**config.mk**
```make
export PLATFORM = ihp-sg13g2
export DESIGN_NAME = amo_unit
export DESIGN_NICKNAME = d
export VERILOG_FILES = /design/src/rtl/atomic_pkg.sv /design/src/rtl/amo_alu.sv /design/src/rtl/amo_unit.sv
export SDC_FILE = /design/constraint.sdc
export NUM_CORES = 1
export LEC_CHECK = 0
export BUFFER_PORTS_ARGS = -buffer_cell sg13g2_buf_2
export CORE_MARGIN = 35
export CORE_UTILIZATION = 35
export CTS_CLUSTER_DIAMETER = 120
export DETAILED_ROUTE_END_ITERATION = 10
export SKIP_LAST_GASP = 1
export SYNTH_ARGS = -nofsm -noshare
export SYNTH_HDL_FRONTEND = slang
export SYNTH_SLANG_ARGS = --single-unit
```
**constraint.sdc**
```tcl
create_clock -name clk -period 2.05 [get_ports clk]
set_clock_uncertainty 0.1 [all_clocks]
set_input_delay 0.41 -clock clk [delete_from_list [all_inputs] [get_ports clk]]
set_output_delay 0.41 -clock clk [all_outputs]
set_load 0.005 [all_outputs]
```
**src/rtl/atomic_pkg.sv**
```systemverilog
// Shared types for the RV32A atomic unit.
// AMO_MINMAX_EN (optional define) makes the MIN/MAX/MINU/MAXU encodings legal.
package atomic_pkg;

  localparam logic [1:0] ALUOP_LRSC = 2'b00;
  localparam logic [1:0] ALUOP_AMO  = 2'b01;

  typedef enum logic [4:0] {
    AMO_ADD  = 5'b00000,
    AMO_SWAP = 5'b00001,
    AMO_LR   = 5'b00010,
    AMO_SC   = 5'b00011,
    AMO_XOR  = 5'b00100,
    AMO_OR   = 5'b01000,
    AMO_AND  = 5'b01100,
    AMO_MIN  = 5'b10000,
    AMO_MAX  = 5'b10100,
    AMO_MINU = 5'b11000,
    AMO_MAXU = 5'b11100
  } amo_op_e;

  typedef enum logic [1:0] {
    ST_IDLE,
    ST_READ,
    ST_WRITE,
    ST_RESP
  } amo_state_e;

  // Legal funct5 values for the AMO (aluop=01) group.
  function automatic logic is_legal_amo(input logic [4:0] f5);
    logic ok;
    ok = 1'b0;
    case (f5)
      AMO_ADD, AMO_SWAP, AMO_XOR, AMO_OR, AMO_AND: ok = 1'b1;
`ifdef AMO_MINMAX_EN
      AMO_MIN, AMO_MAX, AMO_MINU, AMO_MAXU:        ok = 1'b1;
`endif
      default:                                     ok = 1'b0;
    endcase
    return ok;
  endfunction

endpackage

```
**src/rtl/amo_alu.sv**
```systemverilog
// Combinational modify step of an AMO: new = op(old, src).
// Min/max variants exist only when AMO_MINMAX_EN is defined.
module amo_alu
  import atomic_pkg::*;
#(
  parameter int XLEN = 32
) (
  input  logic [4:0]      funct5_i,
  input  logic [XLEN-1:0] old_i,
  input  logic [XLEN-1:0] src_i,
  output logic [XLEN-1:0] new_o
);

  // Select the value written back to memory; unknown ops leave memory unchanged.
  always_comb begin
    new_o = old_i;
    case (funct5_i)
      AMO_ADD:  new_o = old_i + src_i;
      AMO_SWAP: new_o = src_i;
      AMO_XOR:  new_o = old_i ^ src_i;
      AMO_OR:   new_o = old_i | src_i;
      AMO_AND:  new_o = old_i & src_i;
`ifdef AMO_MINMAX_EN
      AMO_MIN:  new_o = ($signed(old_i) < $signed(src_i)) ? old_i : src_i;
      AMO_MAX:  new_o = ($signed(old_i) < $signed(src_i)) ? src_i : old_i;
      AMO_MINU: new_o = (old_i < src_i) ? old_i : src_i;
      AMO_MAXU: new_o = (old_i < src_i) ? src_i : old_i;
`endif
      default:  new_o = old_i;
    endcase
  end

endmodule

```
**src/rtl/amo_unit.sv**
```systemverilog
// RV32A atomic sequencer: LR/SC with a single reservation, AMO read-modify-write
// over a req/ack memory port. AMO_MINMAX_EN enables the min/max AMOs.
module amo_unit
  import atomic_pkg::*;
#(
  parameter int XLEN      = 32,
  parameter int RSV_GRAIN = 2
) (
  input  logic            clk,
  input  logic            rst_n,
  input  logic            start,
  input  logic [1:0]      aluop,
  input  logic [4:0]      funct5,
  input  logic [XLEN-1:0] addr,
  input  logic [XLEN-1:0] src,
  output logic            busy,
  output logic            done,
  output logic [XLEN-1:0] rd_data,
  output logic            err,
  output logic            mem_req,
  output logic            mem_we,
  output logic [XLEN-1:0] mem_addr,
  output logic [XLEN-1:0] mem_wdata,
  input  logic [XLEN-1:0] mem_rdata,
  input  logic            mem_ack,
  input  logic            snoop_wr,
  input  logic [XLEN-1:0] snoop_addr
);

  amo_state_e      state_q;
  logic [4:0]      f5_q;
  logic [XLEN-1:0] addr_q, src_q, rd_data_q, mem_addr_q, mem_wdata_q, rsv_addr_q, amo_new;
  logic            busy_q, done_q, err_q, mem_req_q, mem_we_q, rsv_valid_q;
  logic            misaligned, illegal, snoop_hit, snoop_lr, sc_ok;

  // Granule offset bits of the snooped address never take part in matching.
  logic unused_snoop_lo;
  assign unused_snoop_lo = ^snoop_addr[RSV_GRAIN-1:0];

  assign misaligned = |addr[1:0];
  assign illegal    = (aluop == ALUOP_LRSC) ? !(funct5 == AMO_LR || funct5 == AMO_SC)
                                            : !is_legal_amo(funct5);
  // Snoop against the live reservation, and against the address an LR is about to reserve.
  assign snoop_hit  = snoop_wr && rsv_valid_q &&
                      (snoop_addr[XLEN-1:RSV_GRAIN] == rsv_addr_q[XLEN-1:RSV_GRAIN]);
  assign snoop_lr   = snoop_wr && (snoop_addr[XLEN-1:RSV_GRAIN] == addr_q[XLEN-1:RSV_GRAIN]);
  // A snoop in the same cycle as the SC check makes the SC fail.
  assign sc_ok      = rsv_valid_q && !snoop_hit &&
                      (addr[XLEN-1:RSV_GRAIN] == rsv_addr_q[XLEN-1:RSV_GRAIN]);

  // Read data feeds the ALU directly so the write request follows the read ack back-to-back.
  amo_alu #(.XLEN(XLEN)) u_alu (
    .funct5_i (f5_q),
    .old_i    (mem_rdata),
    .src_i    (src_q),
    .new_o    (amo_new)
  );

  // Sequencer and reservation; all outputs are registered.
  always_ff @(posedge clk or negedge rst_n) begin
    if (!rst_n) begin
      state_q     <= ST_IDLE;
      f5_q        <= '0;
      addr_q      <= '0;
      src_q       <= '0;
      rd_data_q   <= '0;
      busy_q      <= 1'b0;
      done_q      <= 1'b0;
      err_q       <= 1'b0;
      mem_req_q   <= 1'b0;
      mem_we_q    <= 1'b0;
      mem_addr_q  <= '0;
      mem_wdata_q <= '0;
      rsv_valid_q <= 1'b0;
      rsv_addr_q  <= '0;
    end else begin
      done_q <= 1'b0;
      // Default snoop clear; LR/SC updates below take precedence where they apply.
      if (snoop_hit) rsv_valid_q <= 1'b0;
      case (state_q)
        ST_IDLE: begin
          if (start && !aluop[1]) begin
            f5_q      <= funct5;
            addr_q    <= addr;
            src_q     <= src;
            busy_q    <= 1'b1;
            err_q     <= 1'b0;
            rd_data_q <= '0;
            if (misaligned || illegal) begin
              err_q   <= 1'b1;
              done_q  <= 1'b1;
              state_q <= ST_RESP;
            end else if (aluop == ALUOP_LRSC && funct5 == AMO_SC) begin
              rsv_valid_q <= 1'b0;
              if (sc_ok) begin
                mem_req_q   <= 1'b1;
                mem_we_q    <= 1'b1;
                mem_addr_q  <= {addr[XLEN-1:2], 2'b00};
                mem_wdata_q <= src;
                state_q     <= ST_WRITE;
              end else begin
                rd_data_q <= {{(XLEN-1){1'b0}}, 1'b1};
                done_q    <= 1'b1;
                state_q   <= ST_RESP;
              end
            end else begin
              mem_req_q  <= 1'b1;
              mem_we_q   <= 1'b0;
              mem_addr_q <= {addr[XLEN-1:2], 2'b00};
              state_q    <= ST_READ;
            end
          end
        end
        ST_READ: begin
          if (mem_ack) begin
            // LR result and AMO old value both come from the read.
            rd_data_q <= mem_rdata;
            if (f5_q == AMO_LR) begin
              mem_req_q   <= 1'b0;
              rsv_valid_q <= !snoop_lr;
              rsv_addr_q  <= addr_q;
              done_q      <= 1'b1;
              state_q     <= ST_RESP;
            end else begin
              mem_we_q    <= 1'b1;
              mem_wdata_q <= amo_new;
              state_q     <= ST_WRITE;
            end
          end
        end
        ST_WRITE: begin
          if (mem_ack) begin
            mem_req_q <= 1'b0;
            mem_we_q  <= 1'b0;
            if (f5_q == AMO_SC) rd_data_q <= '0;
            done_q  <= 1'b1;
            state_q <= ST_RESP;
          end
        end
        ST_RESP: begin
          busy_q  <= 1'b0;
          state_q <= ST_IDLE;
        end
        default: state_q <= ST_IDLE;
      endcase
    end
  end

  assign busy      = busy_q;
  assign done      = done_q;
  assign rd_data   = rd_data_q;
  assign err       = err_q;
  assign mem_req   = mem_req_q;
  assign mem_we    = mem_we_q;
  assign mem_addr  = mem_addr_q;
  assign mem_wdata = mem_wdata_q;

endmodule

```
**ihp-sg13g2_excerpts/config.mk**
```make
# Excerpt of ihp-sg13g2/config.mk
# A value set with ?= is a default, which the design's own settings replace.
export DONT_USE_CELLS += \
sg13g2_lgcp_1 \
sg13g2_sighold \
sg13g2_slgcp_1 \
sg13g2_dfrbp_2
export CORE_MARGIN ?= 17.5
export PLACE_DENSITY ?= 0.65
export MIN_ROUTING_LAYER    ?= Metal2
export MAX_ROUTING_LAYER    ?= Metal5
```
**ihp-sg13g2_excerpts/tech.lef**
```lef
# Excerpt of ihp-sg13g2/lef/sg13g2_tech.lef
LAYER Metal2
  TYPE ROUTING ;
  DIRECTION VERTICAL ;
  PITCH 0.48 ;
  WIDTH 0.20 ;
END Metal2
LAYER Metal3
  TYPE ROUTING ;
  DIRECTION HORIZONTAL ;
  PITCH 0.42 ;
  WIDTH 0.20 ;
END Metal3
LAYER Metal4
  TYPE ROUTING ;
  DIRECTION VERTICAL ;
  PITCH 0.48 ;
  WIDTH 0.20 ;
END Metal4
LAYER Metal5
  TYPE ROUTING ;
  DIRECTION HORIZONTAL ;
  PITCH 0.42 ;
  WIDTH 0.20 ;
END Metal5
# Excerpt of ihp-sg13g2/lef/sg13g2_stdcell.lef
SITE CoreSite
  CLASS CORE ;
  SIZE 0.48 BY 3.78 ;
END CoreSite
```
**ihp-sg13g2_excerpts/setRC.tcl**
```tcl
# Excerpt of ihp-sg13g2/setRC.tcl
# kohm/um and pF/um, for estimates until the routed wires are extracted.
set_layer_rc -layer Metal2 -resistance 2.53519E-03 -capacitance 1.69121E-04
set_layer_rc -layer Metal3 -resistance 1.54329E-03 -capacitance 1.82832E-04
set_layer_rc -layer Metal4 -resistance 6.31424E-04 -capacitance 1.66454E-04
set_layer_rc -layer Metal5 -resistance 6.84051E-04 -capacitance 8.57431E-05
set_wire_rc -signal -resistance 2.07259E-03 -capacitance 1.73072E-04
set_wire_rc -clock -resistance 2.48603E-03 -capacitance 1.44812E-04
```
**ihp-sg13g2_excerpts/cells.lib**
```liberty
/* An excerpt, not the whole library; the values are those that the flow read. It holds, for a
   selection of cell families, the type with the most instances after synthesis of run 1. It also
   covers part of the worst setup path after layout of run 1. Some of that path's arcs have their
   delay table, in full. Everything else is left out. */
/* ihp-sg13g2/lib/sg13g2_stdcell_typ_1p20V_25C.lib */
library (sg13g2_stdcell_typ_1p20V_25C) {
  delay_model : table_lookup;
  capacitive_load_unit (1,pf);
  leakage_power_unit : "1pW";
  time_unit : "1ns";
  voltage_unit : "1V";
  input_threshold_pct_fall : 50;
  input_threshold_pct_rise : 50;
  nom_temperature : 25;
  nom_voltage : 1.2;
  output_threshold_pct_fall : 50;
  output_threshold_pct_rise : 50;
  slew_lower_threshold_pct_fall : 20;
  slew_lower_threshold_pct_rise : 20;
  slew_upper_threshold_pct_fall : 80;
  slew_upper_threshold_pct_rise : 80;
  operating_conditions (sg13g2_stdcell_typ_1p20V_25C) {
    process : 1;
    temperature : 25;
    voltage : 1.2;
  }
  lu_table_template (TIMING_DELAY_7x7ds1) {
    variable_1 : input_net_transition;
    variable_2 : total_output_net_capacitance;
  }
  cell (sg13g2_a21oi_2) {
    area : 14.5152;
    pin (Y) {
      direction : "output";
      function : "!((A1*A2)+B1)";
      timing () {
        related_pin : "A2";
        timing_sense : negative_unate;
        timing_type : combinational;
        cell_fall (TIMING_DELAY_7x7ds1) {
          index_1 ("0.0186, 0.0966, 0.174, 0.3294, 0.6408, 1.263, 2.5074");
          index_2 ("0.001, 0.0468, 0.078, 0.1296, 0.216, 0.36, 0.6");
          values ( \
            "0.0407251, 0.137925, 0.202065, 0.307787, 0.48467, 0.778815, 1.269", \
            "0.0687005, 0.175312, 0.239961, 0.345859, 0.522582, 0.817359, 1.30722", \
            "0.0866366, 0.20758, 0.274904, 0.381935, 0.558917, 0.853367, 1.34405", \
            "0.11129, 0.26087, 0.336004, 0.449969, 0.630277, 0.925324, 1.41572", \
            "0.144108, 0.344108, 0.436008, 0.566609, 0.763178, 1.06845, 1.56157", \
            "0.187736, 0.467709, 0.587161, 0.751876, 0.984449, 1.32542, 1.84446", \
            "0.247789, 0.635837, 0.80511, 1.02643, 1.32488, 1.7403, 2.3329" \
          );
        }
      }
    }
    pin (A1) {
      direction : "input";
      capacitance : 0.00581304;
    }
    pin (A2) {
      direction : "input";
      capacitance : 0.00608028;
    }
    pin (B1) {
      direction : "input";
      capacitance : 0.00564011;
    }
  }
  cell (sg13g2_buf_1) {
    area : 7.2576;
    pin (X) {
      direction : "output";
      function : "A";
      timing () {
        related_pin : "A";
        timing_sense : positive_unate;
        timing_type : combinational;
        cell_rise (TIMING_DELAY_7x7ds1) {
          index_1 ("0.0186, 0.0966, 0.174, 0.3294, 0.6408, 1.263, 2.5074");
          index_2 ("0.001, 0.0234, 0.039, 0.0648, 0.108, 0.18, 0.3");
          values ( \
            "0.0497009, 0.115315, 0.158891, 0.230819, 0.350969, 0.551218, 0.884669", \
            "0.0829743, 0.149228, 0.192875, 0.26469, 0.385024, 0.585176, 0.91895", \
            "0.103788, 0.170779, 0.214343, 0.286279, 0.406452, 0.606907, 0.940268", \
            "0.132908, 0.202704, 0.246186, 0.317797, 0.437829, 0.63809, 0.971759", \
            "0.172056, 0.249008, 0.292117, 0.363637, 0.483223, 0.683356, 1.01661", \
            "0.224761, 0.315172, 0.358203, 0.429152, 0.5489, 0.747993, 1.08054", \
            "0.295565, 0.406667, 0.45348, 0.525325, 0.64542, 0.845755, 1.1786" \
          );
        }
      }
    }
    pin (A) {
      direction : "input";
      capacitance : 0.00226339;
    }
  }
  cell (sg13g2_dfrbpq_1) {
    area : 48.9888;
    cell_leakage_power : 510.516;
    pin (Q) {
      direction : "output";
      function : "IQ";
    }
    pin (CLK) {
      direction : "input";
      capacitance : 0.00276968;
    }
    pin (D) {
      direction : "input";
      capacitance : 0.00141962;
    }
    pin (RESET_B) {
      direction : "input";
      capacitance : 0.00508666;
    }
    ff (IQ,IQN) {
      clear : "RESET_B'";
      clocked_on : "CLK";
      next_state : "D";
    }
  }
  cell (sg13g2_mux2_1) {
    area : 18.144;
    cell_leakage_power : 246.339;
    pin (X) {
      direction : "output";
      function : "(!S*A0)+(S*A1)";
      timing () {
        related_pin : "A1";
        timing_sense : positive_unate;
        timing_type : combinational;
        cell_rise (TIMING_DELAY_7x7ds1) {
          index_1 ("0.0186, 0.0966, 0.174, 0.3294, 0.6408, 1.263, 2.5074");
          index_2 ("0.001, 0.0234, 0.039, 0.0648, 0.108, 0.18, 0.3");
          values ( \
            "0.0739772, 0.147182, 0.190821, 0.262339, 0.381917, 0.58114, 0.91278", \
            "0.10688, 0.181721, 0.225516, 0.297168, 0.416751, 0.61599, 0.948034", \
            "0.128941, 0.206308, 0.25024, 0.32202, 0.441679, 0.640791, 0.972701", \
            "0.160148, 0.242939, 0.28699, 0.358847, 0.478802, 0.678058, 1.00997", \
            "0.203497, 0.297555, 0.341776, 0.413615, 0.533619, 0.732956, 1.0646", \
            "0.258935, 0.371554, 0.417337, 0.490087, 0.608886, 0.808814, 1.13903", \
            "0.327581, 0.465905, 0.518083, 0.59248, 0.712915, 0.912528, 1.24421" \
          );
        }
      }
    }
    pin (A0) {
      direction : "input";
      capacitance : 0.00278055;
    }
    pin (A1) {
      direction : "input";
      capacitance : 0.00288461;
    }
    pin (S) {
      direction : "input";
      capacitance : 0.00505031;
    }
  }
  cell (sg13g2_o21ai_1) {
    area : 9.072;
    cell_leakage_power : 126.64;
    pin (Y) {
      direction : "output";
      function : "!((A1+A2)*B1)";
    }
    pin (A1) {
      direction : "input";
      capacitance : 0.00337155;
    }
    pin (A2) {
      direction : "input";
      capacitance : 0.0033406;
    }
    pin (B1) {
      direction : "input";
      capacitance : 0.00320963;
    }
  }
}
```
[The excerpt's cells in the synthesized netlist of run 1]
Instances and area
  dfrbpq_1: number 199, area of all instances 9748.8 um2
  o21ai_1: number 149, area of all instances 1351.7 um2
  mux2_1: number 128, area of all instances 2322.4 um2
  buf_1: number 84, area of all instances 609.6 um2
  a21oi_2: number 10, area of all instances 145.2 um2
  other types (35): number 863, area of all instances 9136.6 um2
  all cells: number 1433, area of all instances 23314.4 um2

[Cell delays on the worst setup path of the routed design of run 1]
Loads are pin plus wire capacitance. Wire resistance can move a delay away from a plain table lookup.
Start of the path
  path kind: register to register
  clock arrival at the launching flip-flop: 0.3839 ns
Arc by arc
  dfrbpq_2: arc CLK to Q, edge in and out rise to rise, input wire delay 0.0000 ns, input slew 0.0297 ns, load capacitance 0.0172 pF, arc delay 0.1981 ns, arrival at the output 0.5820 ns
  a21o_1: arc A1 to X, edge in and out rise to rise, input wire delay 0.0001 ns, input slew 0.0476 ns, load capacitance 0.0102 pF, arc delay 0.1233 ns, arrival at the output 0.7054 ns
  buf_1: arc A to X, edge in and out rise to rise, input wire delay 0.0000 ns, input slew 0.0547 ns, load capacitance 0.0038 pF, arc delay 0.0734 ns, arrival at the output 0.7788 ns
  a21o_1: arc A1 to X, edge in and out rise to rise, input wire delay 0.0000 ns, input slew 0.0266 ns, load capacitance 0.0141 pF, arc delay 0.1257 ns, arrival at the output 0.9045 ns
  a21oi_2: arc A2 to Y, edge in and out rise to fall, input wire delay 0.0001 ns, input slew 0.0695 ns, load capacitance 0.0127 pF, arc delay 0.0852 ns, arrival at the output 0.9899 ns
  o21ai_1: arc A2 to Y, edge in and out fall to rise, input wire delay 0.0002 ns, input slew 0.0582 ns, load capacitance 0.0142 pF, arc delay 0.1678 ns, arrival at the output 1.1579 ns
  a21o_1: arc A2 to X, edge in and out rise to rise, input wire delay 0.0004 ns, input slew 0.1706 ns, load capacitance 0.0190 pF, arc delay 0.1987 ns, arrival at the output 1.3569 ns
  a21o_1: arc A2 to X, edge in and out rise to rise, input wire delay 0.0006 ns, input slew 0.0899 ns, load capacitance 0.0120 pF, arc delay 0.1499 ns, arrival at the output 1.5074 ns
  a21oi_2: arc A1 to Y, edge in and out rise to fall, input wire delay 0.0002 ns, input slew 0.0618 ns, load capacitance 0.0152 pF, arc delay 0.0840 ns, arrival at the output 1.5916 ns
  buf_1: arc A to X, edge in and out fall to fall, input wire delay 0.0002 ns, input slew 0.0784 ns, load capacitance 0.0070 pF, arc delay 0.0928 ns, arrival at the output 1.6846 ns
  xnor2_1: arc B to Y, edge in and out fall to fall, input wire delay 0.0001 ns, input slew 0.0323 ns, load capacitance 0.0047 pF, arc delay 0.0926 ns, arrival at the output 1.7772 ns
  o21ai_1: arc A2 to Y, edge in and out fall to rise, input wire delay 0.0000 ns, input slew 0.0484 ns, load capacitance 0.0103 pF, arc delay 0.1359 ns, arrival at the output 1.9131 ns
  mux2_1: arc A1 to X, edge in and out rise to rise, input wire delay 0.0002 ns, input slew 0.1367 ns, load capacitance 0.0096 pF, arc delay 0.1475 ns, arrival at the output 2.0608 ns
  mux2_1: arc A0 to X, edge in and out rise to rise, input wire delay 0.0002 ns, input slew 0.0581 ns, load capacitance 0.0017 pF, arc delay 0.0977 ns, arrival at the output 2.1587 ns
At the end point
  data arrival time: 2.1587 ns
  required time: 2.2228 ns
  path slack: 0.0642 ns

==> results of run 1 <==
==> kinds of logic (layout without fill, tap and decap cells) <==
| logic type | Yosys count | in the layout | share of synthesized area |
|---|---|---|---|
| other cells | 1 | 2 | 0.0003113 |
| buf+inv | 204 | 727 | 0.08382 |
| flops | 199 | 199 | 0.4181 |
| compound gates | 336 | 336 | 0.1481 |
| simple gates | 424 | 424 | 0.1622 |
| mux | 128 | 128 | 0.09961 |
| xor+xnor | 141 | 141 | 0.08778 |
==> final timing paths <==
check | to | cells past startpoint
max | mem_wdata[19] | 13
min | f5_q[3] | 3
min reg2reg | mem_wdata[30] | 2
max in group asynchronous | mem_wdata[1] | 4
max reg2reg | mem_wdata[19] | 13
min in group asynchronous | done | 2
==> cell usage in the layout, fill, tap and decap left out, drive strengths merged, types with 19 or more instances in the layout <==
cell | netlist | final
nor4 | 21 | 21
nor3 | 45 | 45
and2 | 19 | 19
a21oi | 98 | 98
dfrbpq | 199 | 199
mux2 | 128 | 128
inv | 62 | 69
xnor2 | 89 | 89
nand2b | 31 | 31
nand3 | 59 | 59
o21ai | 149 | 149
nand4 | 23 | 23
buf | 142 | 658
nand2 | 104 | 104
a221oi | 33 | 33
a21o | 38 | 38
nor2 | 72 | 72
xor2 | 52 | 52
==> area by class of cell <==
cell class,count,area [sq um],share of cell area
clock inverters,7,38.10,0.001334
inverters,62,337.5,0.01182
repair buffers,609,5151,0.1804
clock buffers,49,1504,0.05267
tie cells,2,14.52,0.0005083
multi-input cells,1029,11730,0.4107
flip-flops and latches,199,9783,0.3426
==> flip-flops by register name (all words and copies together) (netlist names) <==
register	cells
mem_we	1
rsv_valid_q	1
done	1
mem_wdata	32
err	1
src_q	32
mem_req	1
mem_addr	30
busy	1
addr_q	30
rd_data	32
rsv_addr_q	30
state_q	2
f5_q	5
==> routing by layer <==
layer	global-route usage	up-vias	part of all wire
Metal3	0.1306	374	0.46
Metal2	0.1799	5775	0.49
Metal5	0	-	0.00020
Metal1	-	6156	-
Metal4	0.005147	8	0.045
==> where the power goes <==
group          internal [mW]  switching (mW)
Clock                   2.33            1.28
Combinational           3.27            3.83
Sequential              7.38           0.844
Total                   13.0            5.96
==> stage by stage <==
| stage | power (mW) | hold slack [ns] | instances | cell area [sq um] | worst slack, ns |
|---|---|---|---|---|---|
| 4_1_cts | 18.78 | 0.06289 | 1941 | 28260 | 0.003709 |
| 3_3_place_gp | 14.92 | 0.1734 | 1884 | 26680 | -0.2912 |
| 6_report | 18.94 | 0.08868 | 1957 | 28560 | 0.06418 |
| 3_5_place_dp | 15.11 | 0.1753 | 1884 | 26680 | -0.2953 |
| 5_1_grt | 19.96 | 0.05705 | 1957 | 28560 | -0.04546 |
| 2_1_floorplan | 12.72 | 0.1697 | 1434 | 23320 | 0.009033 |
==> critical path: stages (launching register included) <==
cell and delay [ns]:
dfrbpq_2 0.20, a21o_1 0.12, buf_1 0.07, a21o_1 0.13, a21oi_2 0.09, o21ai_1 0.17
a21o_1 0.20, a21o_1 0.15, a21oi_2 0.08, buf_1 0.09, xnor2_1 0.09, o21ai_1 0.14
mux2_1 0.15, mux2_1 0.10
==> timing repair <==
item | 4_1_cts | 5_1_grt
setup endpoints to repair | 54 | 60
hold buffers | 0 | 0
pin swaps | 7 | 40
resized for setup | 6 | 45
setup buffers | 1 | 19
==> synth_stat cells (44+ instances only) <==
cell and n:
inv_1 62, nand3_1 59, xor2_1 52, xnor2_1 89, a21oi_1 88, nor3_1 44, mux2_1 128, o21ai_1 149
nand2_1 103, dfrbpq_1 199, nor2_1 70, buf_1 84
==> impl_metrics.prom, run 1 <==
# TYPE chip_impl_metric gauge
chip_impl_metric{name="detailroute.via_count",unit=""} 12310
chip_impl_metric{name="wl_metal4",unit="mm"} 2.981
chip_impl_metric{name="timing.setup.tns",unit="ns"} 0
chip_impl_metric{name="clock_path_buffers",unit=""} 3
chip_impl_metric{name="wire_length_of_the_first_global_routing_pass",unit="mm"} 94.69
chip_impl_metric{name="post-route-drc-count",unit=""} 0
chip_impl_info{name="critical_path.reg2reg.startpoint",value="src_q[0]"} 1
chip_impl_info{name="failed_checks",value="fanout limit"} 1
chip_impl_metric{name="chipWidth",unit="um"} 328.1
chip_impl_metric{name="synthesis.area",unit="sq um"} 23320
chip_impl_info{name="clock_tree.root_cell",value="buf_8"} 1
chip_impl_metric{name="synth_top_cell_area_share",unit=""} 0.4181
chip_impl_metric{name="number_of_instances_in_the_synthesized_netlist",unit=""} 1433
chip_impl_metric{name="cts_made_buffers",unit=""} 49
chip_impl_metric{name="tightestPinTransition",unit="ns"} 0.4054
chip_impl_metric{name="route.detailed.vias_per_inst",unit=""} 6.292
chip_impl_metric{name="p_leak",unit="nW"} 2449
chip_impl_metric{name="drt_first_pass_iters",unit=""} 5
chip_impl_metric{name="place.gp.congestion",unit=""} 0.5697
chip_impl_metric{name="post_drt_wl_per_cell",unit="um"} 33.63
chip_impl_metric{name="grt_pass1_vias",unit=""} 12440
chip_impl_metric{name="grt_use_total",unit=""} 0.07768
chip_impl_metric{name="antenna_found_initial",unit=""} 0
chip_impl_info{name="main_flop_type_after_synthesis",value="dfrbpq_1"} 1
chip_impl_metric{name="worst_ep_required_time",unit="ns"} 2.22
chip_impl_metric{name="fp.dieH",unit="um"} 328.1
chip_impl_metric{name="insertedDiodeCount",unit=""} 0
chip_impl_metric{name="max-vdd-ir-drop",unit="mV"} 17.09
chip_impl_metric{name="yosys.cell_types.count",unit=""} 40
chip_impl_metric{name="final_min_period_over_clock_period",unit=""} 0.9687
chip_impl_info{name="tritoncts",value="built"} 1
chip_impl_metric{name="clock_sink_count",unit=""} 199
chip_impl_metric{name="report.final.setup_viol",unit=""} 0
chip_impl_info{name="critical_path.startpoint",value="src_q[0]"} 1
chip_impl_metric{name="synth_seq_cells",unit=""} 199
chip_impl_metric{name="grt_overflow_total",unit=""} 0
chip_impl_metric{name="final_core_utilization",unit=""} 0.4375
chip_impl_metric{name="max_slew_margin",unit=""} 0.8383
chip_impl_info{name="post_synth_main_area_contributors",value="dfrbpq_1, mux2_1, o21ai_1, xnor2_1, a21oi_1"} 1
chip_impl_metric{name="buffer_ports.inserted",unit=""} 236
chip_impl_metric{name="ff2ff_setup_slack",unit="ns"} 0.06
chip_impl_metric{name="cts.clk_slew.worst_paths",unit="ns"} 0.04
chip_impl_info{name="worst_setup_path_start_kind",value="register"} 1
chip_impl_metric{name="clock_latency",unit="ns"} 0.40
chip_impl_metric{name="drive_above_1_share",unit=""} 0.2034
chip_impl_info{name="cp-end-kind",value="register"} 1
chip_impl_metric{name="ioPinCount",unit=""} 241
chip_impl_metric{name="tapcell.inserted",unit=""} 0
chip_impl_metric{name="grt_start_max_net_pins",unit=""} 17
chip_impl_metric{name="drt-total-wl",unit="mm"} 65.82
chip_impl_metric{name="h-tree-depth",unit=""} 5
chip_impl_info{name="outcome",value="finished with violations"} 1
chip_impl_metric{name="floorplan.initialDensity",unit=""} 0.3572
chip_impl_info{name="cell_type_with_the_highest_aggregate_area_in_the_netlist",value="dfrbpq_1"} 1
chip_impl_metric{name="route.layer.metal2.wl",unit="mm"} 32.29
chip_impl_metric{name="finalMaxSlewViolations",unit=""} 0
chip_impl_metric{name="path_max_fanout",unit=""} 4
chip_impl_metric{name="max-cap-violations",unit=""} 0
chip_impl_metric{name="n_fill_cell",unit=""} 4029
chip_impl_metric{name="ant_nets",unit=""} 0
chip_impl_metric{name="detailed_place_hpwl",unit="mm"} 53.91
chip_impl_info{name="hold_path_startpoint",value="funct5[3]"} 1
chip_impl_metric{name="synth_area_per_cell",unit="sq um"} 16.27
chip_impl_info{name="holdCritPathClass",value="primary input to register"} 1
chip_impl_metric{name="placementRows",unit=""} 67
chip_impl_metric{name="yosysWarnings",unit=""} 1
chip_impl_metric{name="dr.first_iter.drc_count",unit=""} 706
chip_impl_metric{name="final_critical_path_required_period",unit="ns"} 1.986
chip_impl_metric{name="dieArea",unit="sq um"} 107600
chip_impl_metric{name="final_nets",unit=""} 2092
chip_impl_metric{name="power.density_cell_area",unit="nW/um^2"} 663.4
chip_impl_metric{name="fp.coreArea",unit="sq um"} 65280
chip_impl_metric{name="worst_ep_arrival",unit="ns"} 2.16
chip_impl_metric{name="hold_viol_final",unit=""} 0
chip_impl_info{name="setup_repair_after_global_routing_missed_its_margin",value="yes"} 1
chip_impl_metric{name="fanout_violations",unit=""} 1
chip_impl_metric{name="ys_seq_area_frac",unit=""} 0.4181
chip_impl_info{name="timing.setup.critical_path_class",value="register to register"} 1
chip_impl_metric{name="area_delta_synth_final",unit="%"} 22.49
chip_impl_metric{name="metal3RoutedLength",unit="mm"} 30.53
chip_impl_metric{name="fmax",unit="MHz"} 503.6
No activity file was read; power rests on OpenSTA's default activity.
==> run 2, diff against run 1 <==
--- a/config.mk
+++ b/config.mk
@@ -10,6 +10,7 @@
 export CORE_UTILIZATION = 35
 export CTS_CLUSTER_DIAMETER = 120
 export DETAILED_ROUTE_END_ITERATION = 10
+export PLACE_DENSITY = 0.63
 export SKIP_LAST_GASP = 1
 export SYNTH_ARGS = -nofsm -noshare
 export SYNTH_HDL_FRONTEND = slang
==> impl_metrics.prom, run 2 (same netlist as run 1, synthesis figures left out) <==
# TYPE chip_impl_metric gauge
chip_impl_metric{name="power.density_cell_area",unit="nW/um^2"} 661.3
chip_impl_metric{name="ant_nets",unit=""} 0
chip_impl_info{name="slowest_stage",value="nor4_2"} 1
chip_impl_metric{name="grt_overflow_total",unit=""} 0
chip_impl_metric{name="grt_use_total",unit=""} 0.07734
chip_impl_metric{name="clock_latency",unit="ns"} 0.39
chip_impl_metric{name="cts.clk_slew.worst_paths",unit="ns"} 0.03
chip_impl_metric{name="multiInputGateArea",unit="sq um"} 11720
chip_impl_metric{name="max-vdd-ir-drop",unit="mV"} 11.21
chip_impl_metric{name="post_drt_wl_per_cell",unit="um"} 33.50
chip_impl_metric{name="timing.setup.tns",unit="ns"} -0.008939
chip_impl_info{name="critical_path.reg2reg.startpoint",value="rsv_addr_q[24]"} 1
chip_impl_metric{name="h-tree-depth",unit=""} 5
chip_impl_metric{name="ff2ff_setup_slack",unit="ns"} -0.008
chip_impl_info{name="setup_repair_after_global_routing_missed_its_margin",value="yes"} 1
chip_impl_metric{name="detailed_place_hpwl",unit="mm"} 54.16
chip_impl_info{name="timing.setup.critical_path_class",value="register to register"} 1
chip_impl_metric{name="area_delta_synth_final",unit="%"} 22.68
chip_impl_info{name="hold_path_startpoint",value="funct5[3]"} 1
chip_impl_metric{name="hold_viol_final",unit=""} 0
chip_impl_info{name="critical_path.startpoint",value="rsv_addr_q[24]"} 1
chip_impl_info{name="tritoncts",value="built"} 1
chip_impl_info{name="cp_delay_by_family_top",value="simple AND/OR/NAND/NOR gates"} 1
chip_impl_metric{name="post_layout_nonfiller_instances",unit=""} 1944
chip_impl_info{name="outcome",value="finished with violations"} 1
chip_impl_metric{name="place.gp.congestion",unit=""} 0.5630
chip_impl_metric{name="post-route-drc-count",unit=""} 0
chip_impl_metric{name="report.final.setup_viol",unit=""} 2
chip_impl_metric{name="post-place-cells",unit=""} 1879
chip_impl_metric{name="drt_first_pass_iters",unit=""} 5
chip_impl_metric{name="worst_ep_required_time",unit="ns"} 2.21
chip_impl_metric{name="clock_path_buffers",unit=""} 3
chip_impl_metric{name="dieArea",unit="sq um"} 107600
chip_impl_metric{name="max-cap-violations",unit=""} 0
chip_impl_metric{name="floorplan.initialDensity",unit=""} 0.3572
chip_impl_metric{name="wire_length_of_the_first_global_routing_pass",unit="mm"} 93.95
chip_impl_metric{name="area.sequential",unit="sq um"} 9772
chip_impl_metric{name="buffer_ports.inserted",unit=""} 236
chip_impl_info{name="mostFrequentLayoutCell",value="buf_1"} 1
chip_impl_metric{name="critPathBufInv",unit=""} 1
chip_impl_info{name="worst_setup_path_start_kind",value="register"} 1
chip_impl_info{name="cp-end-kind",value="register"} 1
chip_impl_metric{name="insertedDiodeCount",unit=""} 0
chip_impl_metric{name="clock_sink_count",unit=""} 199
chip_impl_metric{name="antenna_found_initial",unit=""} 0
chip_impl_info{name="failed_checks",value="fanout limit, setup timing"} 1
chip_impl_metric{name="fmax",unit="MHz"} 486.0
chip_impl_metric{name="finalMaxSlewViolations",unit=""} 0
chip_impl_metric{name="post-place-ws",unit="ns"} -0.3703
chip_impl_metric{name="tightestPinTransition",unit="ns"} 0.4014
chip_impl_metric{name="cts_made_buffers",unit=""} 49
chip_impl_metric{name="path_max_fanout",unit=""} 6
chip_impl_metric{name="n_fill_cell",unit=""} 3938
chip_impl_metric{name="tapcell.inserted",unit=""} 0
chip_impl_metric{name="dr.first_iter.drc_count",unit=""} 632
chip_impl_metric{name="p_leak",unit="nW"} 2470
chip_impl_metric{name="final_core_utilization",unit=""} 0.4381
chip_impl_metric{name="ioPinCount",unit=""} 241
chip_impl_metric{name="route.detailed.vias_per_inst",unit=""} 6.180
chip_impl_info{name="crit_path_cells",value="xor2_1 -> nor4_2 -> nand4_1 -> nor4_2 -> a21oi_2 -> nor2b_2 -> a22oi_1 -> or3_2 -> buf_8 -> nor3_2 -> nand4_1 -> nand3_1"} 1
chip_impl_metric{name="fp.coreArea",unit="sq um"} 65280
chip_impl_metric{name="drive_above_1_share",unit=""} 0.2016
chip_impl_info{name="layout.cells.most_common_list",value="buf_1, buf_2, dfrbpq_1"} 1
chip_impl_metric{name="crit_path_max_incr_delay",unit="ns"} 0.24
chip_impl_metric{name="final_critical_path_required_period",unit="ns"} 2.058
chip_impl_info{name="clock_tree.root_cell",value="buf_8"} 1
chip_impl_metric{name="fp.dieH",unit="um"} 328.1
chip_impl_metric{name="drt-total-wl",unit="mm"} 65.12
chip_impl_metric{name="finalWorstSetupSlack",unit="ns"} -0.007784
chip_impl_metric{name="detailroute.via_count",unit=""} 12010
chip_impl_metric{name="cts.hold.buffers_added",unit=""} 0
chip_impl_metric{name="grt_pass1_vias",unit=""} 12380
chip_impl_metric{name="final_min_period_over_clock_period",unit=""} 1.004
chip_impl_metric{name="max_slew_margin",unit=""} 0.8399
chip_impl_metric{name="grt_start_max_net_pins",unit=""} 17
chip_impl_metric{name="chipWidth",unit="um"} 328.1
chip_impl_metric{name="final_nets",unit=""} 2079
chip_impl_metric{name="fin_worst_hold_slack",unit="ns"} 0.09671
chip_impl_metric{name="worst_ep_arrival",unit="ns"} 2.22
chip_impl_info{name="holdCritPathClass",value="primary input to register"} 1
chip_impl_metric{name="placementRows",unit=""} 67
chip_impl_metric{name="fanout_violations",unit=""} 1
## run 2: final timing paths
check	end	depth (start not counted)
worst min register to register	mem_wdata[22]	2
max in group asynchronous	mem_addr[14]	4
worst max register to register	mem_wdata[25]	12
worst max-delay path	mem_wdata[25]	12
min in group asynchronous	src_q[18]	3
worst min-delay path	f5_q[3]	3
## run 2: final cells by class
| type | count | area share |
|---|---|---|
| multi-input cells | 1029 | 0.4096 |
| inverters | 62 | 0.01180 |
| flip-flops and latches | 199 | 0.3417 |
| repair buffers | 596 | 0.1825 |
| clock buffers | 49 | 0.05259 |
| clock inverters | 7 | 0.001332 |
| tie cells | 2 | 0.0005075 |
## run 2: timing repair
action,in CTS,in global routing
setup endpoints to repair,56,49
cloned,0,0
setup buffers,5,7
pin swaps,16,36
resized for setup,19,31
## run 2: report_power, final
group          internal, mW  switching [mW]
Sequential             7.37           0.865
Clock                  2.33            1.27
Combinational          3.31            3.76
Total                  13.0            5.90
## run 2: worst min-delay path, cell delays in order
cell and delay, ns:
buf_2 0.06, nand2_1 0.03, o21ai_1 0.04
## run 2: metal layers
| layer | GRT usage | wire length (um) | vias to the layer above |
|---|---|---|---|
| Metal1 | - | - | 6144 |
| Metal2 | 0.1785 | 31960 | 5540 |
| Metal3 | 0.1317 | 30510 | 326 |
| Metal4 | 0.003626 | 2620 | 3 |
| Metal5 | 0 | 27 | - |
## run 2: metrics by stage
stage / instance area [sq um] / power (mW)
6_report: 28600 / 18.92
5_1_grt: 28600 / 20.00
4_1_cts: 28410 / 18.88
3_5_place_dp: 26730 / 15.17
3_3_place_gp: 26730 / 15.01
2_1_floorplan: 23320 / 12.72
==> run 3, diff against run 2 <==
--- a/config.mk
+++ b/config.mk
@@ -10,7 +10,7 @@
 export CORE_UTILIZATION = 35
 export CTS_CLUSTER_DIAMETER = 120
 export DETAILED_ROUTE_END_ITERATION = 10
-export PLACE_DENSITY = 0.63
+export PLACE_DENSITY = 0.61
 export SKIP_LAST_GASP = 1
 export SYNTH_ARGS = -nofsm -noshare
 export SYNTH_HDL_FRONTEND = slang
==> constraint.sdc (replaced) <==
create_clock -name clk -period 2 [get_ports clk]
set_clock_uncertainty 0.1 [all_clocks]
set_input_delay 0.4 -clock clk [delete_from_list [all_inputs] [get_ports clk]]
set_output_delay 0.4 -clock clk [all_outputs]
set_load 0.005 [all_outputs]
==> impl_metrics.prom, run 3 (same netlist as run 1, synthesis figures left out) <==
# TYPE chip_impl_metric gauge
chip_impl_metric{name="h-tree-depth",unit=""} 5
chip_impl_metric{name="timing.setup.tns",unit="ns"} -0.3158
chip_impl_info{name="holdPathEnd",value="src_q[15]"} 1
chip_impl_metric{name="fp.dieH",unit="um"} 328.1
chip_impl_metric{name="report.final.setup_viol",unit=""} 18
chip_impl_metric{name="ant_nets",unit=""} 0
chip_impl_metric{name="cell_depth_of_the_worst_min_delay_path",unit=""} 3
chip_impl_metric{name="grt_overflow_total",unit=""} 0
chip_impl_metric{name="cts.clk_slew.worst_paths",unit="ns"} 0.03
chip_impl_metric{name="floorplan.initialDensity",unit=""} 0.3572
chip_impl_info{name="timing.setup.critical_path_class",value="register to register"} 1
chip_impl_metric{name="p_leak",unit="nW"} 2440
chip_impl_metric{name="totalPowerFinal",unit="mW"} 19.45
chip_impl_metric{name="dieArea",unit="sq um"} 107600
chip_impl_metric{name="tapcell.inserted",unit=""} 0
chip_impl_metric{name="drt-total-wl",unit="mm"} 65.65
chip_impl_metric{name="worst_ep_arrival",unit="ns"} 2.20
chip_impl_metric{name="final_min_period_over_clock_period",unit=""} 1.017
chip_impl_metric{name="drive_above_1_share",unit=""} 0.2002
chip_impl_metric{name="fanout_violations",unit=""} 1
chip_impl_metric{name="grt_pass1_vias",unit=""} 12650
chip_impl_metric{name="clock_latency",unit="ns"} 0.39
chip_impl_metric{name="finalWorstSetupSlack",unit="ns"} -0.03483
chip_impl_metric{name="final_core_utilization",unit=""} 0.4433
chip_impl_metric{name="post_layout_nonfiller_instances",unit=""} 1983
chip_impl_metric{name="ff2ff_path_depth",unit=""} 13
chip_impl_metric{name="antenna_found_initial",unit=""} 0
chip_impl_metric{name="post-route-drc-count",unit=""} 0
chip_impl_metric{name="fp.coreArea",unit="sq um"} 65280
chip_impl_metric{name="worst_ep_required_time",unit="ns"} 2.17
chip_impl_metric{name="buffer_ports.inserted",unit=""} 236
chip_impl_info{name="mostFrequentLayoutCell",value="buf_1"} 1
chip_impl_metric{name="fmax",unit="MHz"} 491.4
chip_impl_info{name="clock_tree.root_cell",value="buf_8"} 1
chip_impl_metric{name="final_nets",unit=""} 2118
chip_impl_info{name="outcome",value="finished with violations"} 1
chip_impl_metric{name="dr.first_iter.drc_count",unit=""} 601
chip_impl_info{name="tritoncts",value="built"} 1
chip_impl_metric{name="placementRows",unit=""} 67
chip_impl_metric{name="detailroute.via_count",unit=""} 12270
chip_impl_info{name="layout.cells.most_common_list",value="buf_1, buf_2, dfrbpq_1"} 1
chip_impl_metric{name="detailed_place_hpwl",unit="mm"} 53.88
chip_impl_metric{name="max_slew_margin",unit=""} 0.8442
chip_impl_metric{name="path_max_fanout",unit=""} 7
chip_impl_metric{name="cts_made_buffers",unit=""} 49
chip_impl_metric{name="max-cap-violations",unit=""} 0
chip_impl_info{name="timing.rr.end",value="mem_wdata[31]"} 1
chip_impl_metric{name="power.density_cell_area",unit="nW/um^2"} 672.2
chip_impl_metric{name="final_critical_path_required_period",unit="ns"} 2.035
chip_impl_info{name="worst_setup_path_start_kind",value="register"} 1
chip_impl_info{name="failed_checks",value="fanout limit, setup timing"} 1
chip_impl_metric{name="hold_viol_final",unit=""} 0
chip_impl_metric{name="clock_path_buffers",unit=""} 3
chip_impl_metric{name="area_delta_synth_final",unit="%"} 24.11
chip_impl_metric{name="place.gp.congestion",unit=""} 0.5582
chip_impl_info{name="critical_path.reg2reg.startpoint",value="rsv_addr_q[23]"} 1
chip_impl_metric{name="tightestPinTransition",unit="ns"} 0.3906
chip_impl_metric{name="post-place-cells",unit=""} 1908
chip_impl_info{name="cp-end-kind",value="register"} 1
chip_impl_metric{name="insertedDiodeCount",unit=""} 0
chip_impl_metric{name="wire_length_of_the_first_global_routing_pass",unit="mm"} 95.67
chip_impl_metric{name="max-vdd-ir-drop",unit="mV"} 47.84
chip_impl_metric{name="post_drt_wl_per_cell",unit="um"} 33.10
chip_impl_metric{name="ff2ff_setup_slack",unit="ns"} -0.03
chip_impl_metric{name="chipWidth",unit="um"} 328.1
chip_impl_metric{name="grt_start_max_net_pins",unit=""} 17
chip_impl_info{name="setup_repair_after_global_routing_missed_its_margin",value="yes"} 1
chip_impl_info{name="hold_path_startpoint",value="src[15]"} 1
chip_impl_info{name="holdCritPathClass",value="primary input to register"} 1
chip_impl_metric{name="drt_first_pass_iters",unit=""} 5
chip_impl_metric{name="grt_use_total",unit=""} 0.07832
chip_impl_metric{name="route.detailed.vias_per_inst",unit=""} 6.186
chip_impl_metric{name="finalMaxSlewViolations",unit=""} 0
chip_impl_metric{name="clock_sink_count",unit=""} 199
chip_impl_metric{name="ioPinCount",unit=""} 241
-- run 3: changes by cell type in the layout (fill, tap and decap cells not counted), moves of 2 or more --
cell,change
buf_1,+38
buf_4,+6
buf_8,-4
nor4_1,-3
nor4_2,+3
a21oi_1,-2
a21oi_2,+2
buf_2,-2
-- run 3: through the flow --
stage	hold slack [ns]	instance area, sq um	setup slack, ns
detailed placement	0.1750	26840	-0.4087
floorplan	0.1697	23330	-0.01938
finish	0.08867	28940	-0.03483
CTS	0.05608	28620	-0.05736
global route	0.06032	28940	-0.1464
global placement	0.1725	26840	-0.3684
-- run 3: how the worst max path moves through the flow --
stage | startpoint | to | depth (start not counted)
after floorplan | addr[26] | mem_wdata[16] | 13
after global placement | addr[14] | mem_wdata[31] | 13
after detailed placement | addr[21] | mem_wdata[3] | 14
after CTS | rsv_addr_q[26] | mem_wdata[19] | 13
after global routing | rsv_addr_q[23] | mem_wdata[20] | 14
final | rsv_addr_q[23] | mem_wdata[31] | 13
-- run 3: worst max-delay path: stages (launching register included) --
cell      delay (ns)
dfrbpq_2        0.19
xor2_1          0.11
nor4_2          0.15
buf_2           0.11
nand4_1         0.14
nor4_2          0.24
a21oi_2         0.12
nor2b_2         0.07
a22oi_1         0.06
or3_1           0.21
buf_8           0.12
nor3_2          0.11
nand4_1         0.13
nand3_1         0.07
-- run 3: timing repair --
item / CTS / global route
pin swaps: 28 / 32
resized for setup: 29 / 36
setup endpoints to repair: 53 / 61
setup buffers: 9 / 12
cloned: 0 / 0
hold buffers: 0 / 0
-- run 3: metal layers --
metal,global-route usage,wire (um)
Metal2,0.1858,32990
Metal3,0.1311,30650
Metal4,0.001521,2000
Metal5,0,0
-- run 3: final cells by class --
class | instances | area, sq um
Clock buffer | 49 | 1504
Clock inverter | 7 | 38.10
Fill cell | 3969 | 36340
Inverter | 62 | 337.5
Multi-Input combinational cell | 1029 | 11760
Sequential cell | 199 | 9771
Tie cell | 2 | 14.52
Timing Repair Buffer | 635 | 5516
-- run 3: power breakdown --
group | total (mW) | switching, mW | internal, mW
logic | 7.34 | 3.91 | 3.43
clock network | 3.70 | 1.31 | 2.39
registers | 8.41 | 0.860 | 7.55
